--- config.mk ---
export PLATFORM = ihp-sg13g2
export DESIGN_NAME = memory_access_block_flat
export DESIGN_NICKNAME = d
export VERILOG_FILES = /design/src/rtl/memory_access_block_pkg.sv /design/src/rtl/memory_access_block_if.sv /design/src/rtl/memory_access_block_mem_wb.sv /design/src/rtl/memory_access_block.sv /design/src/flat_wrapper.sv
export SDC_FILE = /design/constraint.sdc
export NUM_CORES = 1
export LEC_CHECK = 0
export BUFFER_PORTS_ARGS = -buffer_cell sg13g2_buf_4
export CORE_MARGIN = 22
export CORE_UTILIZATION = 40
export CTS_CLUSTER_SIZE = 5
export DETAILED_ROUTE_END_ITERATION = 10
export PLACE_DENSITY = 0.77
export SLEW_MARGIN = 20
export SYNTH_ARGS = -nofsm -noshare
export SYNTH_HDL_FRONTEND = slang
export SYNTH_SLANG_ARGS = --single-unit
--- constraint.sdc ---
create_clock -name clk_i -period 2.45 [get_ports clk_i]
set_clock_uncertainty 0.05 [all_clocks]
set_input_delay 0.49 -clock clk_i [delete_from_list [all_inputs] [get_ports clk_i]]
set_output_delay 0.49 -clock clk_i [all_outputs]
set_load 0.1 [all_outputs]
--- src/rtl/memory_access_block_pkg.sv ---
// Shared definitions for the MEM stage: data word, register address width,
// pipeline control encodings and the memory access FSM state type.
package memory_access_block_pkg;

  localparam int WORD_WIDTH = 32;
  localparam int ADDR_WIDTH = 5;

  typedef logic [WORD_WIDTH-1:0] word;
  typedef logic [ADDR_WIDTH-1:0] reg_addr;

  typedef enum logic {NO_MEM_READ  = 1'b0, MEM_READ  = 1'b1} mem_read_signal;
  typedef enum logic {NO_MEM_WRITE = 1'b0, MEM_WRITE = 1'b1} mem_write_signal;
  typedef enum logic {NO_REG_WRITE = 1'b0, REG_WRITE = 1'b1} reg_file_write_sig;
  typedef enum logic {ALU_RESULT   = 1'b0, MEM_RESULT = 1'b1} reg_file_data_source;

  typedef enum logic {IDLE = 1'b0, ACCESS = 1'b1} mem_fsm_state;

endpackage

--- src/rtl/memory_access_block_if.sv ---
// Data memory request/response bus.
//   master: drives dmem_req_o/we/addr/wdata, receives dmem_ack_i/dmem_rdata_i
//   slave : the data memory side
interface memory_access_block_if;
  import memory_access_block_pkg::*;

  logic dmem_req_o;
  logic dmem_we_o;
  word  dmem_addr_o;
  word  dmem_wdata_o;
  logic dmem_ack_i;
  word  dmem_rdata_i;

  modport master (
    output dmem_req_o, dmem_we_o, dmem_addr_o, dmem_wdata_o,
    input  dmem_ack_i, dmem_rdata_i
  );

  modport slave (
    input  dmem_req_o, dmem_we_o, dmem_addr_o, dmem_wdata_o,
    output dmem_ack_i, dmem_rdata_i
  );
endinterface

--- src/rtl/memory_access_block_mem_wb.sv ---
// MEM/WB pipeline register. Loads every cycle; load_bubble forces an empty
// slot (not valid, no register write).
//   clk_i, reset_i       : clock, synchronous active-high reset
//   load_bubble          : insert a bubble instead of the next_* values
//   next_*               : values captured on the next edge
//   valid/write_en/dest/data : registered MEM/WB outputs
module memory_writeback_register
  import memory_access_block_pkg::*;
(
  input  logic              clk_i,
  input  logic              reset_i,
  input  logic              load_bubble,
  input  logic              next_valid,
  input  reg_file_write_sig next_write_en,
  input  reg_addr           next_dest,
  input  word               next_data,
  output logic              valid,
  output reg_file_write_sig write_en,
  output reg_addr           dest,
  output word               data
);

  always_ff @(posedge clk_i) begin
    if (reset_i) begin
      valid    <= 1'b0;
      write_en <= NO_REG_WRITE;
      dest     <= '0;
      data     <= '0;
    end else if (load_bubble) begin
      valid    <= 1'b0;
      write_en <= NO_REG_WRITE;
      dest     <= next_dest;
      data     <= next_data;
    end else begin
      valid    <= next_valid;
      write_en <= next_write_en;
      dest     <= next_dest;
      data     <= next_data;
    end
  end

endmodule

--- src/rtl/memory_access_block.sv ---
// MEM pipeline stage: issues data memory accesses, stalls the front of the
// pipe while waiting for the ack, aborts on timeout, and feeds MEM/WB.
//   clk_i, reset_i            : clock, synchronous active-high reset
//   is_valid_i .. reg_2_data_i: EX/MEM entry (held by the pipe while stalled)
//   dmem                      : data memory bus (master side)
//   stall_o                   : freeze IF/ID/EX, hold EX/MEM
//   error_o                   : sticky ack-timeout flag, cleared by reset only
//   *_MEM_o                   : combinational forwarding taps
//   is_valid_o .. reg_data_o  : MEM/WB register outputs
//
// state  | meaning
// IDLE   | no access outstanding; non-memory ops pass through in one cycle
// ACCESS | request on the bus, waiting for ack or timeout
module memory_access_block
  import memory_access_block_pkg::*;
#(
  parameter int ACK_TIMEOUT = 15
) (
  input  logic                  clk_i,
  input  logic                  reset_i,
  input  logic                  is_valid_i,
  input  mem_read_signal        mem_read_en_i,
  input  mem_write_signal       mem_write_en_i,
  input  reg_file_write_sig     reg_file_write_en_i,
  input  reg_file_data_source   reg_file_data_source_i,
  input  reg_addr               reg_dest_addr_i,
  input  word                   alu_result_i,
  input  word                   reg_2_data_i,
  memory_access_block_if.master dmem,
  output logic                  stall_o,
  output logic                  error_o,
  output reg_file_write_sig     reg_write_en_MEM_o,
  output reg_addr               reg_dest_MEM_o,
  output word                   reg_data_MEM_o,
  output logic                  is_valid_o,
  output reg_file_write_sig     reg_file_write_en_o,
  output reg_addr               reg_dest_addr_o,
  output word                   reg_data_o
);

  localparam int CW = $clog2(ACK_TIMEOUT + 1);

  mem_fsm_state state;
  logic [CW-1:0] wait_cnt;

  logic is_store, is_load, mem_op, at_limit, timeout_abort;

  // Write wins when both enables are set, so such an op is never a load.
  assign is_store = (mem_write_en_i == MEM_WRITE);
  assign is_load  = (mem_read_en_i == MEM_READ) && !is_store;
  assign mem_op   = is_valid_i && (is_store || is_load);

  // wait_cnt holds the index of the current ACCESS cycle (1-based).
  assign at_limit      = (state == ACCESS) && (wait_cnt == CW'(ACK_TIMEOUT));
  assign timeout_abort = at_limit && !dmem.dmem_ack_i;

  always_comb begin
    stall_o = 1'b0;
    if (state == IDLE) stall_o = mem_op;
    else               stall_o = !(dmem.dmem_ack_i || at_limit);
  end

  always_ff @(posedge clk_i) begin
    if (reset_i) begin
      state             <= IDLE;
      wait_cnt          <= '0;
      dmem.dmem_req_o   <= 1'b0;
      dmem.dmem_we_o    <= 1'b0;
      dmem.dmem_addr_o  <= '0;
      dmem.dmem_wdata_o <= '0;
      error_o           <= 1'b0;
    end else begin
      case (state)
        IDLE: begin
          if (mem_op) begin
            state             <= ACCESS;
            wait_cnt          <= CW'(1);
            dmem.dmem_req_o   <= 1'b1;
            dmem.dmem_we_o    <= is_store;
            dmem.dmem_addr_o  <= alu_result_i;
            dmem.dmem_wdata_o <= reg_2_data_i;
          end
        end
        ACCESS: begin
          if (dmem.dmem_ack_i || at_limit) begin
            state           <= IDLE;
            wait_cnt        <= '0;
            dmem.dmem_req_o <= 1'b0;
            if (!dmem.dmem_ack_i) error_o <= 1'b1;
          end else begin
            wait_cnt <= wait_cnt + CW'(1);
          end
        end
        default: state <= IDLE;
      endcase
    end
  end

  // Forwarding: load results are not available yet, so loads never forward.
  assign reg_data_MEM_o     = alu_result_i;
  assign reg_dest_MEM_o     = reg_dest_addr_i;
  assign reg_write_en_MEM_o = (is_valid_i && !is_load) ? reg_file_write_en_i : NO_REG_WRITE;

  word               wb_data;
  reg_file_write_sig wb_write_en;

  assign wb_data     = (reg_file_data_source_i == MEM_RESULT && is_load) ? dmem.dmem_rdata_i
                                                                          : alu_result_i;
  assign wb_write_en = is_valid_i ? reg_file_write_en_i : NO_REG_WRITE;

  memory_writeback_register u_mem_wb (
    .clk_i         (clk_i),
    .reset_i       (reset_i),
    .load_bubble   (stall_o || timeout_abort),
    .next_valid    (is_valid_i),
    .next_write_en (wb_write_en),
    .next_dest     (reg_dest_addr_i),
    .next_data     (wb_data),
    .valid         (is_valid_o),
    .write_en      (reg_file_write_en_o),
    .dest          (reg_dest_addr_o),
    .data          (reg_data_o)
  );

endmodule

--- src/flat_wrapper.sv ---
// flat-port wrapper written by rule: the top's interface ports become plain ports
module memory_access_block_flat import memory_access_block_pkg::*;
#(
  parameter int ACK_TIMEOUT = 15
)
  (clk_i, reset_i, is_valid_i, mem_read_en_i, mem_write_en_i, reg_file_write_en_i, reg_file_data_source_i, reg_dest_addr_i, alu_result_i, reg_2_data_i, stall_o, error_o, reg_write_en_MEM_o, reg_dest_MEM_o, reg_data_MEM_o, is_valid_o, reg_file_write_en_o, reg_dest_addr_o, reg_data_o, dmem_dmem_req_o, dmem_dmem_we_o, dmem_dmem_addr_o, dmem_dmem_wdata_o, dmem_dmem_ack_i, dmem_dmem_rdata_i);
  memory_access_block_if dmem_i ();
  input  logic clk_i;
  input  logic reset_i;
  input  logic is_valid_i;
  input  mem_read_signal mem_read_en_i;
  input  mem_write_signal mem_write_en_i;
  input  reg_file_write_sig reg_file_write_en_i;
  input  reg_file_data_source reg_file_data_source_i;
  input  reg_addr reg_dest_addr_i;
  input  word alu_result_i;
  input  word reg_2_data_i;
  output logic stall_o;
  output logic error_o;
  output reg_file_write_sig reg_write_en_MEM_o;
  output reg_addr reg_dest_MEM_o;
  output word reg_data_MEM_o;
  output logic is_valid_o;
  output reg_file_write_sig reg_file_write_en_o;
  output reg_addr reg_dest_addr_o;
  output word reg_data_o;
  output wire logic [$bits(dmem_i.dmem_req_o)-1:0] dmem_dmem_req_o;
  output wire logic [$bits(dmem_i.dmem_we_o)-1:0] dmem_dmem_we_o;
  output wire logic [$bits(dmem_i.dmem_addr_o)-1:0] dmem_dmem_addr_o;
  output wire logic [$bits(dmem_i.dmem_wdata_o)-1:0] dmem_dmem_wdata_o;
  input wire logic [$bits(dmem_i.dmem_ack_i)-1:0] dmem_dmem_ack_i;
  input wire logic [$bits(dmem_i.dmem_rdata_i)-1:0] dmem_dmem_rdata_i;
  assign dmem_dmem_req_o = dmem_i.dmem_req_o;
  assign dmem_dmem_we_o = dmem_i.dmem_we_o;
  assign dmem_dmem_addr_o = dmem_i.dmem_addr_o;
  assign dmem_dmem_wdata_o = dmem_i.dmem_wdata_o;
  assign dmem_i.dmem_ack_i = dmem_dmem_ack_i;
  assign dmem_i.dmem_rdata_i = dmem_dmem_rdata_i;
  memory_access_block #(.ACK_TIMEOUT(ACK_TIMEOUT)) u_core (.clk_i(clk_i), .reset_i(reset_i), .is_valid_i(is_valid_i), .mem_read_en_i(mem_read_en_i), .mem_write_en_i(mem_write_en_i), .reg_file_write_en_i(reg_file_write_en_i), .reg_file_data_source_i(reg_file_data_source_i), .reg_dest_addr_i(reg_dest_addr_i), .alu_result_i(alu_result_i), .reg_2_data_i(reg_2_data_i), .dmem(dmem_i), .stall_o(stall_o), .error_o(error_o), .reg_write_en_MEM_o(reg_write_en_MEM_o), .reg_dest_MEM_o(reg_dest_MEM_o), .reg_data_MEM_o(reg_data_MEM_o), .is_valid_o(is_valid_o), .reg_file_write_en_o(reg_file_write_en_o), .reg_dest_addr_o(reg_dest_addr_o), .reg_data_o(reg_data_o));
endmodule
==> impl_metrics.json, run 1 <==
{
  "status": "finished, violations left",
  "violations": "max-fanout violations",
  "p_leak_nw": 714,
  "cp-start-kind": "flip-flop",
  "wl_per_cell_um": 26.3,
  "synthMuxAreaShare_pct": 5.84,
  "drive_gt1_share_pct": 29.7,
  "num_vias": 4585,
  "grt_pass1_vias": 4957,
  "route.metal3.wl_mm": 10.9,
  "fmax_ghz": 0.547,
  "ctsLongestPathBuffers": 2,
  "cp-end-kind": "primary output",
  "drtPass1Iterations": 4,
  "clk_pin_slew_ps": 30,
  "synth_cell_types": 29,
  "holdWs_ps": 250,
  "grt_max_degree": 17,
  "holdPathEnd": "u_core.error_o",
  "synth_comb_area_leader": "simple AND/OR/NAND/NOR gates",
  "final_util_pct": 60.7,
  "drv_fanout": 1,
  "postCtsSetupBuffers": 0,
  "setup-tns-final_ps": 0,
  "synthesis.instances": 564,
  "r2r-start": "u_core.state",
  "reg2regPathDepth": 7,
  "taps": 0,
  "synth-warning-count": 1,
  "vias_per_cell": 4.95,
  "max_cap_viol_count": 0,
  "synth_area_um2": 9930,
  "cts_max_level": 4,
  "die_area_um2": 40600,
  "hp-class": "reg -> reg",
  "antenna_found_initial": 0,
  "min-delay-start": "u_core.error_o",
  "yosysSeqAreaShare_pct": 54.7,
  "ant_nets": 0,
  "drv_slew": 0,
  "globalplace.congestion": 0.563,
  "clock_latency_ps": 300,
  "grtUsageTotal_pct": 7.87,
  "clockRootBuffer": "buf_8",
  "cellPowerDensity_nw_per_um2": 340,
  "synth.avg_cell_area_um2": 17.6,
  "cts_buffers": 17,
  "dp.cells": 908,
  "synth_compound_area_share_pct": 12.8,
  "timing.final.crit_share_pct": 74.7,
  "dpl.hpwl_mm": 20.7,
  "instances_no_fill": 926,
  "relSlewSlack_pct": 84.3,
  "grt-ovfl-total": 0,
  "row_count": 41,
  "cts_tree": "done",
  "nFillCells": 1300,
  "tightest_slew_ps": 395,
  "total_power_mw": 5.03,
  "layout.nets": 1036,
  "min_period_ps": 1830,
  "synth_xor_area_share_pct": 0.146,
  "io_buffers": 253,
  "synth-seq-cells": 111,
  "yosys_most_used_dff": "dfrbpq_1",
  "arrival_ps": 1290,
  "die_x_um": 202,
  "wl_mm": 24.3,
  "crit_type": "reg -> out",
  "num_antenna_cells": 0,
  "start_util_pct": 40.7,
  "cts.repair.resized": 0,
  "rrSetupSlack_ps": 930,
  "path_max_fanout": 8,
  "setup_viol": 0,
  "cp.required_ps": 1910,
  "yosys.area_share.simple_pct": 14.3,
  "ioPinCount": 254,
  "wl_metal4_um": 138,
  "rsz0062_at_grt": "no",
  "ctsHoldBuffers": 0,
  "reg2reg_to": "u_core.dmem.dmem_wdata_o[2]",
  "dieHeight_um": 202,
  "irDropWorstVdd_v": 0.00250,
  "route.detailed.drc": 0,
  "drt_iter0_drc": 169,
  "finalHoldViolations": 0,
  "grt_pass1_wl_mm": 35.3,
  "cts.sinks": 111,
  "core_area_um2": 24400,
  "area_growth_pct": 49.0,
  "hold_path_depth": 2,
  "wl_metal2_mm": 13.3
}
==> worst max path at each step <==
stage | startpoint | endpoint | slack (ps) | cells past startpoint
2_1_floorplan | mem_write_en_i | stall_o | 570 | 5
3_3_place_gp | mem_write_en_i | u_core.dmem.dmem_addr_o[17] | 640 | 8
3_5_place_dp | mem_write_en_i | u_core.dmem.dmem_addr_o[6] | 560 | 8
4_1_cts | u_core.state | stall_o | 600 | 5
5_1_grt | u_core.state | stall_o | 490 | 5
6_report | u_core.state | stall_o | 620 | 5
==> state kept, by name, summed over array words and instances (netlist names) <==
register,flops
u_core.dmem.dmem_addr_o,32
u_core.dmem.dmem_wdata_o,32
u_core.u_mem_wb.data,32
u_core.u_mem_wb.dest,5
u_core.wait_cnt,4
u_core.dmem.dmem_req_o,1
u_core.dmem.dmem_we_o,1
u_core.error_o,1
u_core.state,1
u_core.u_mem_wb.valid,1
u_core.u_mem_wb.write_en,1
==> kinds of logic (layout without fill, tap and decap cells) <==
| group | after synthesis | count (layout) |
|---|---|---|
| AND/OR/NAND/NOR | 128 | 128 |
| buffers and inverters | 152 | 404 |
| other | 1 | 111 |
| AO/OA/AOI/OAI | 139 | 139 |
| flip-flops | 111 | 111 |
| multiplexers | 32 | 32 |
| XOR/XNOR | 1 | 1 |
==> layout by cell type (no fill, tap or decap), types with 2 or more instances in the layout <==
master and n:
nand2b_1 3, nand4_1 3, mux2_1 32, buf_16 16, nor2b_1 7, and3_1 2
inv_1 70, or3_1 64, tiehi 111, o21ai_1 67, buf_1 61, nand3_1 5
dfrbpq_1 111, and2_1 33, buf_4 253, buf_2 3, nand2_1 5, a21oi_1 69
==> report_power, final <==
group	total (mW)	switching, mW	internal (mW)
Clock	1.47	0.492	0.978
Combinational	0.960	0.655	0.305
Sequential	2.60	0.0328	2.57
==> worst max-delay path, cell delays in order (launching register included) <==
cell	delay (ps)
dfrbpq_1	240
buf_1	200
nor2b_2	230
nand2_1	100
nand2_1	60
buf_4	170
==> Yosys cell counts (all sizes together), types with 2 or more instances <==
library cell / instances / area [um2]
buf: 83 / 826
and3: 2 / 25.4
a21oi: 69 / 626
nor2b: 8 / 76.2
inv: 69 / 376
nand2: 5 / 36.3
dfrbpq: 111 / 5440
or3: 64 / 813
and2: 33 / 299
nand4: 3 / 32.7
mux2: 32 / 581
o21ai: 67 / 608
nand2b: 4 / 41.7
nand3: 5 / 45.4
==> per-stage QoR <==
stage	setup slack, ps	cell area (um2)
after detailed placement	565	14000
after global placement	642	14000
after floorplan	573	10700
after global routing	495	14800
after CTS	598	14800
final	620	14800
==> layer usage <==
| metal | vias to the layer above | track usage [%] | part of all wire [%] |
|---|---|---|---|
| Metal3 | 33 | 12.7 | 45 |
| Metal1 | 2533 | - | - |
| Metal4 | 0 | 0 | 0.57 |
| Metal2 | 2019 | 19.6 | 55 |
| Metal5 | - | 0 | 0 |
==> area by class of cell <==
type / instances / area, um2 / share of cell area [%]
inverters: 69 / 376 / 2.54
tie cells: 111 / 806 / 5.44
clock buffers: 17 / 749 / 5.06
multi-input cells: 300 / 3290 / 22.2
repair buffers: 317 / 4140 / 28.0
flip-flops and latches: 111 / 5440 / 36.7
clock inverters: 1 / 5.44 / 0.0368
Note: power is estimated with default switching activity, not from simulation.
==> inputs of run 2 (changes only) <==
==> constraint.sdc (replaced) <==
create_clock -name clk_i -period 1.8 [get_ports clk_i]
set_clock_uncertainty 0.05 [all_clocks]
set_input_delay 0.36 -clock clk_i [delete_from_list [all_inputs] [get_ports clk_i]]
set_output_delay 0.36 -clock clk_i [all_outputs]
set_load 0.1 [all_outputs]
==> impl_metrics.json, run 2 (same netlist as run 1, synthesis figures left out) <==
{
  "status": "finished, violations left",
  "violations": "max-fanout violations",
  "min_period_ps": 1510,
  "layout.nets": 1039,
  "grt_max_degree": 17,
  "drt_iter0_drc": 113,
  "r2r-start": "u_core.state",
  "tightest_slew_ps": 216,
  "hold_path_depth": 2,
  "io_buffers": 253,
  "holdPathEnd": "u_core.dmem.dmem_wdata_o[19]",
  "cts.repair.resized": 0,
  "route.detailed.drc": 0,
  "reg2reg_to": "u_core.dmem.dmem_addr_o[20]",
  "setup-tns-final_ps": 0,
  "crit_type": "reg -> out",
  "area_growth_pct": 49.4,
  "ioPinCount": 254,
  "max_cap_viol_count": 0,
  "ctsHoldBuffers": 0,
  "globalplace.congestion": 0.564,
  "fmax_ghz": 0.663,
  "cp-end-kind": "primary output",
  "reg_top3": "u_core.dmem.dmem_addr_o x32, u_core.dmem.dmem_wdata_o x32, u_core.u_mem_wb.data x32",
  "dieHeight_um": 202,
  "cts_max_level": 4,
  "grtUsageTotal_pct": 7.73,
  "die_x_um": 202,
  "cp.required_ps": 1390,
  "cts_buffers": 17,
  "dp_slack_ps": 370,
  "p_leak_nw": 716,
  "vias_per_cell": 4.96,
  "path_max_fanout": 7,
  "hp-class": "in -> reg",
  "cp-start-kind": "flip-flop",
  "clock_latency_ps": 300,
  "min-delay-start": "reset_i",
  "setup_viol": 0,
  "relSlewSlack_pct": 91.4,
  "irDropWorstVdd_v": 0.0104,
  "num_vias": 4609,
  "finalHoldViolations": 0,
  "ctsLongestPathBuffers": 2,
  "taps": 0,
  "nFillCells": 1275,
  "rrSetupSlack_ps": 500,
  "drive_gt1_share_pct": 29.9,
  "rsz0062_at_grt": "no",
  "ant_nets": 0,
  "drv_slew": 0,
  "clk_pin_slew_ps": 30,
  "timing.final.crit_share_pct": 83.8,
  "wl_per_cell_um": 25.7,
  "row_count": 41,
  "start_util_pct": 40.7,
  "cellPowerDensity_nw_per_um2": 462,
  "wl_mm": 23.9,
  "final_cell_mix": "buf_4 (254), dfrbpq_1 (111), tiehi (111)",
  "grt-ovfl-total": 0,
  "antenna_found_initial": 0,
  "core_area_um2": 24400,
  "grt_pass1_vias": 4751,
  "drtPass1Iterations": 4,
  "reg2regPathDepth": 6,
  "grt_pass1_wl_mm": 34.4,
  "cts_tree": "done",
  "postCtsSetupBuffers": 0,
  "die_area_um2": 40600,
  "final_common_cell": "buf_4",
  "drv_fanout": 1,
  "setup_slack_ps": 291,
  "cts.sinks": 111,
  "dpl.hpwl_mm": 20.3,
  "num_antenna_cells": 0,
  "arrival_ps": 1100,
  "clockRootBuffer": "buf_8"
}
-- run 2: cell count changes in the layout (fill, tap and decap cells not counted) --
cell   delta
buf_2     +2
buf_4     +1
-- run 2: power by group --
part | total (mW) | switching (mW) | internal (mW)
Clock | 2.01 | 0.679 | 1.33
Combinational | 1.31 | 0.888 | 0.418
Sequential | 3.54 | 0.0442 | 3.50
-- run 2: critical path: stages (launching register included) --
cell and delay (ps):
dfrbpq_1 240, nor2b_2 230, nand2_1 110, nand2_1 50, buf_4 170
-- run 2: routing by layer --
| layer | routed length [um] | part of all wire (%) | track usage, % | up-vias |
|---|---|---|---|---|
| Metal1 | - | - | - | 2555 |
| Metal2 | 13100 | 55 | 19.4 | 2021 |
| Metal3 | 10600 | 44 | 12.3 | 33 |
| Metal4 | 160 | 0.67 | 0 | 0 |
| Metal5 | 0 | 0 | 0 | - |
-- run 2: how the worst max path moves through the flow --
stage                   startpoint                     endpoint  slack (ps)  depth (start not counted)
CTS                   u_core.state                      stall_o         280                          4
global route          u_core.state                      stall_o         200                          4
floorplan           mem_write_en_i                      stall_o         180                          5
global placement    mem_write_en_i  u_core.dmem.dmem_addr_o[27]         400                          7
finish                u_core.state                      stall_o         290                          4
detailed placement  mem_write_en_i  u_core.dmem.dmem_addr_o[26]         370                          7
-- run 2: layout make-up --
class | instances | area (um2) | share of cell area (%)
flip-flops and latches | 111 | 5440 | 36.7
repair buffers | 320 | 4170 | 28.1
multi-input cells | 300 | 3290 | 22.2
tie cells | 111 | 806 | 5.43
clock buffers | 17 | 749 | 5.05
inverters | 69 | 376 | 2.53
clock inverters | 1 | 5.44 | 0.0367
-- run 2: through the flow --
step / power (mW) / area [um2] / util (%) / instances / hold slack (ps)
floorplan: 4.47 / 10700 / - / 674 / 244
finish: 6.86 / 14800 / 60.8 / 929 / 155
detailed placement: 4.88 / 14100 / 57.7 / 911 / 240
global placement: 4.87 / 14100 / 57.7 / 911 / 237
global route: 7.07 / 14800 / 60.8 / 929 / 137
CTS: 6.91 / 14800 / 60.8 / 929 / 141
==> inputs of run 3 (changes only) <==
==> constraint.sdc (replaced) <==
create_clock -name clk_i -period 1.4 [get_ports clk_i]
set_clock_uncertainty 0.05 [all_clocks]
set_input_delay 0.28 -clock clk_i [delete_from_list [all_inputs] [get_ports clk_i]]
set_output_delay 0.28 -clock clk_i [all_outputs]
set_load 0.1 [all_outputs]
==> impl_metrics.json, run 3 (same netlist as run 1, synthesis figures left out) <==
{
  "drv_slew": 0,
  "p_leak_nw": 713,
  "rrSetupSlack_ps": 210,
  "core_area_um2": 24400,
  "drv_fanout": 1,
  "grt-ovfl-total": 0,
  "cts_tree": "done",
  "grtUsageTotal_pct": 7.80,
  "r2r-start": "u_core.state",
  "fmax_ghz": 0.754,
  "power.share.clock_pct": 29.3,
  "cp.required_ps": 1070,
  "grt_pass1_wl_mm": 35.2,
  "cp-end-kind": "primary output",
  "crit_path_cell_trace": "nand4_1 -> nand2_1 -> nand2_2 -> buf_4",
  "antenna_found_initial": 0,
  "rsz0062_at_grt": "no",
  "violations": "max-fanout violations",
  "ant_nets": 0,
  "cts.sinks": 111,
  "wl_per_cell_um": 25.5,
  "arrival_ps": 1000,
  "irDropWorstVdd_v": 0.0106,
  "grt_pass1_vias": 4971,
  "route.detailed.drc": 0,
  "wl_metal4_um": 169,
  "setup-tns-final_ps": 0,
  "clk_pin_slew_ps": 30,
  "combPwrFrac_pct": 19.2,
  "tightest_slew_ps": 178,
  "start_util_pct": 40.7,
  "row_count": 41,
  "globalplace.congestion": 0.556,
  "max_cap_viol_count": 0,
  "ctsHoldBuffers": 0,
  "dieHeight_um": 202,
  "seqPwrFrac_pct": 51.5,
  "drt_iter0_drc": 207,
  "critPathTopFamily": "simple AND/OR/NAND/NOR gates",
  "io_buffers": 253,
  "hp-class": "in -> reg",
  "power.switching_mw": 2.08,
  "cts_buffers": 17,
  "wl_metal2_mm": 13.0,
  "layout.nets": 1055,
  "dpl.hpwl_mm": 20.6,
  "cp-startpoint": "u_core.wait_cnt[2]",
  "cpPeakStageDelay_ps": 230,
  "setup_viol": 0,
  "num_vias": 4674,
  "intPower_mw": 6.77,
  "taps": 0,
  "ioPinCount": 254,
  "min-delay-start": "reg_dest_addr_i[2]",
  "path_max_fanout": 5,
  "grt_max_degree": 17,
  "min_period_ps": 1330,
  "final_common_cell": "buf_4",
  "num_antenna_cells": 0,
  "cts.repair.resized": 0,
  "status": "finished, violations left",
  "vias_per_cell": 4.95,
  "relSlewSlack_pct": 92.9,
  "critPathSlowestCell": "dfrbpq_1",
  "finalHoldViolations": 0,
  "die_area_um2": 40600,
  "drtPass1Iterations": 6,
  "wl_mm": 24.1,
  "cp_num_buf_inv": 1,
  "route.metal3.wl_mm": 10.9,
  "clock_latency_ps": 290,
  "cellPowerDensity_nw_per_um2": 589,
  "clockRootBuffer": "buf_8",
  "final_util_pct": 61.5,
  "crit_type": "reg -> out",
  "cts_max_level": 4,
  "ctsLongestPathBuffers": 2,
  "switching_share_pct": 23.5,
  "final_cell_mix": "buf_4 (256), dfrbpq_1 (111), tiehi (111)",
  "die_x_um": 202,
  "cp-start-kind": "flip-flop",
  "timing.final.crit_share_pct": 94.8,
  "drive_gt1_share_pct": 30.8,
  "area_growth_pct": 51.2,
  "reg_top3": "u_core.dmem.dmem_addr_o x32, u_core.dmem.dmem_wdata_o x32, u_core.u_mem_wb.data x32"
}
run 3: worst paths after layout:
kind	end	cells after the start
setup / recovery	stall_o	4
hold / removal	u_core.u_mem_wb.dest[2]	2
setup reg to reg	u_core.dmem.dmem_wdata_o[18]	6
hold reg to reg	u_core.error_o	2
run 3: per-layer routing:
metal   vias up  GRT usage, %  share of wire, %
Metal3       46          12.4                45
Metal5        -             0                 0
Metal4        0             0              0.70
Metal1     2575             -                 -
Metal2     2053          19.6                54
run 3: power by group through the flow:
stage | clock network (mW) | registers (mW) | logic (mW)
final | 2.59 | 4.55 | 1.70
after global routing | 2.75 | 4.56 | 1.79
after CTS | 2.64 | 4.56 | 1.71
after detailed placement | 0 | 4.59 | 1.71
after global placement | 0 | 4.59 | 1.69
after floorplan | 0 | 5.16 | 0.590
run 3: layout make-up:
class	instances	area, um2
Fill cell	1252	9380
Sequential cell	111	5440
Timing Repair Buffer	336	4350
Multi-Input combinational cell	300	3290
Tie cell	111	806
Clock buffer	17	749
Inverter	69	376
Clock inverter	1	5.44
run 3: metrics by stage:
| stage | setup WS [ps] | hold WS [ps] | total power [mW] | cell area [um2] | std cells |
|---|---|---|---|---|---|
| 2_1_floorplan | 130 | 244 | 5.75 | 10700 | 674 |
| 3_3_place_gp | 172 | 236 | 6.28 | 14200 | 925 |
| 3_5_place_dp | 47.2 | 237 | 6.30 | 14300 | 926 |
| 4_1_cts | 59.7 | 70.3 | 8.91 | 15000 | 945 |
| 5_1_grt | 1.36 | 73.9 | 9.10 | 15000 | 945 |
| 6_report | 73.5 | 88.5 | 8.85 | 15000 | 945 |
run 3: repair_timing:
action                                  in CTS  in global routing
endpoints found under the setup margin       1                  0
hold endpoints to repair                     0                  0
setup buffers                                1                  0
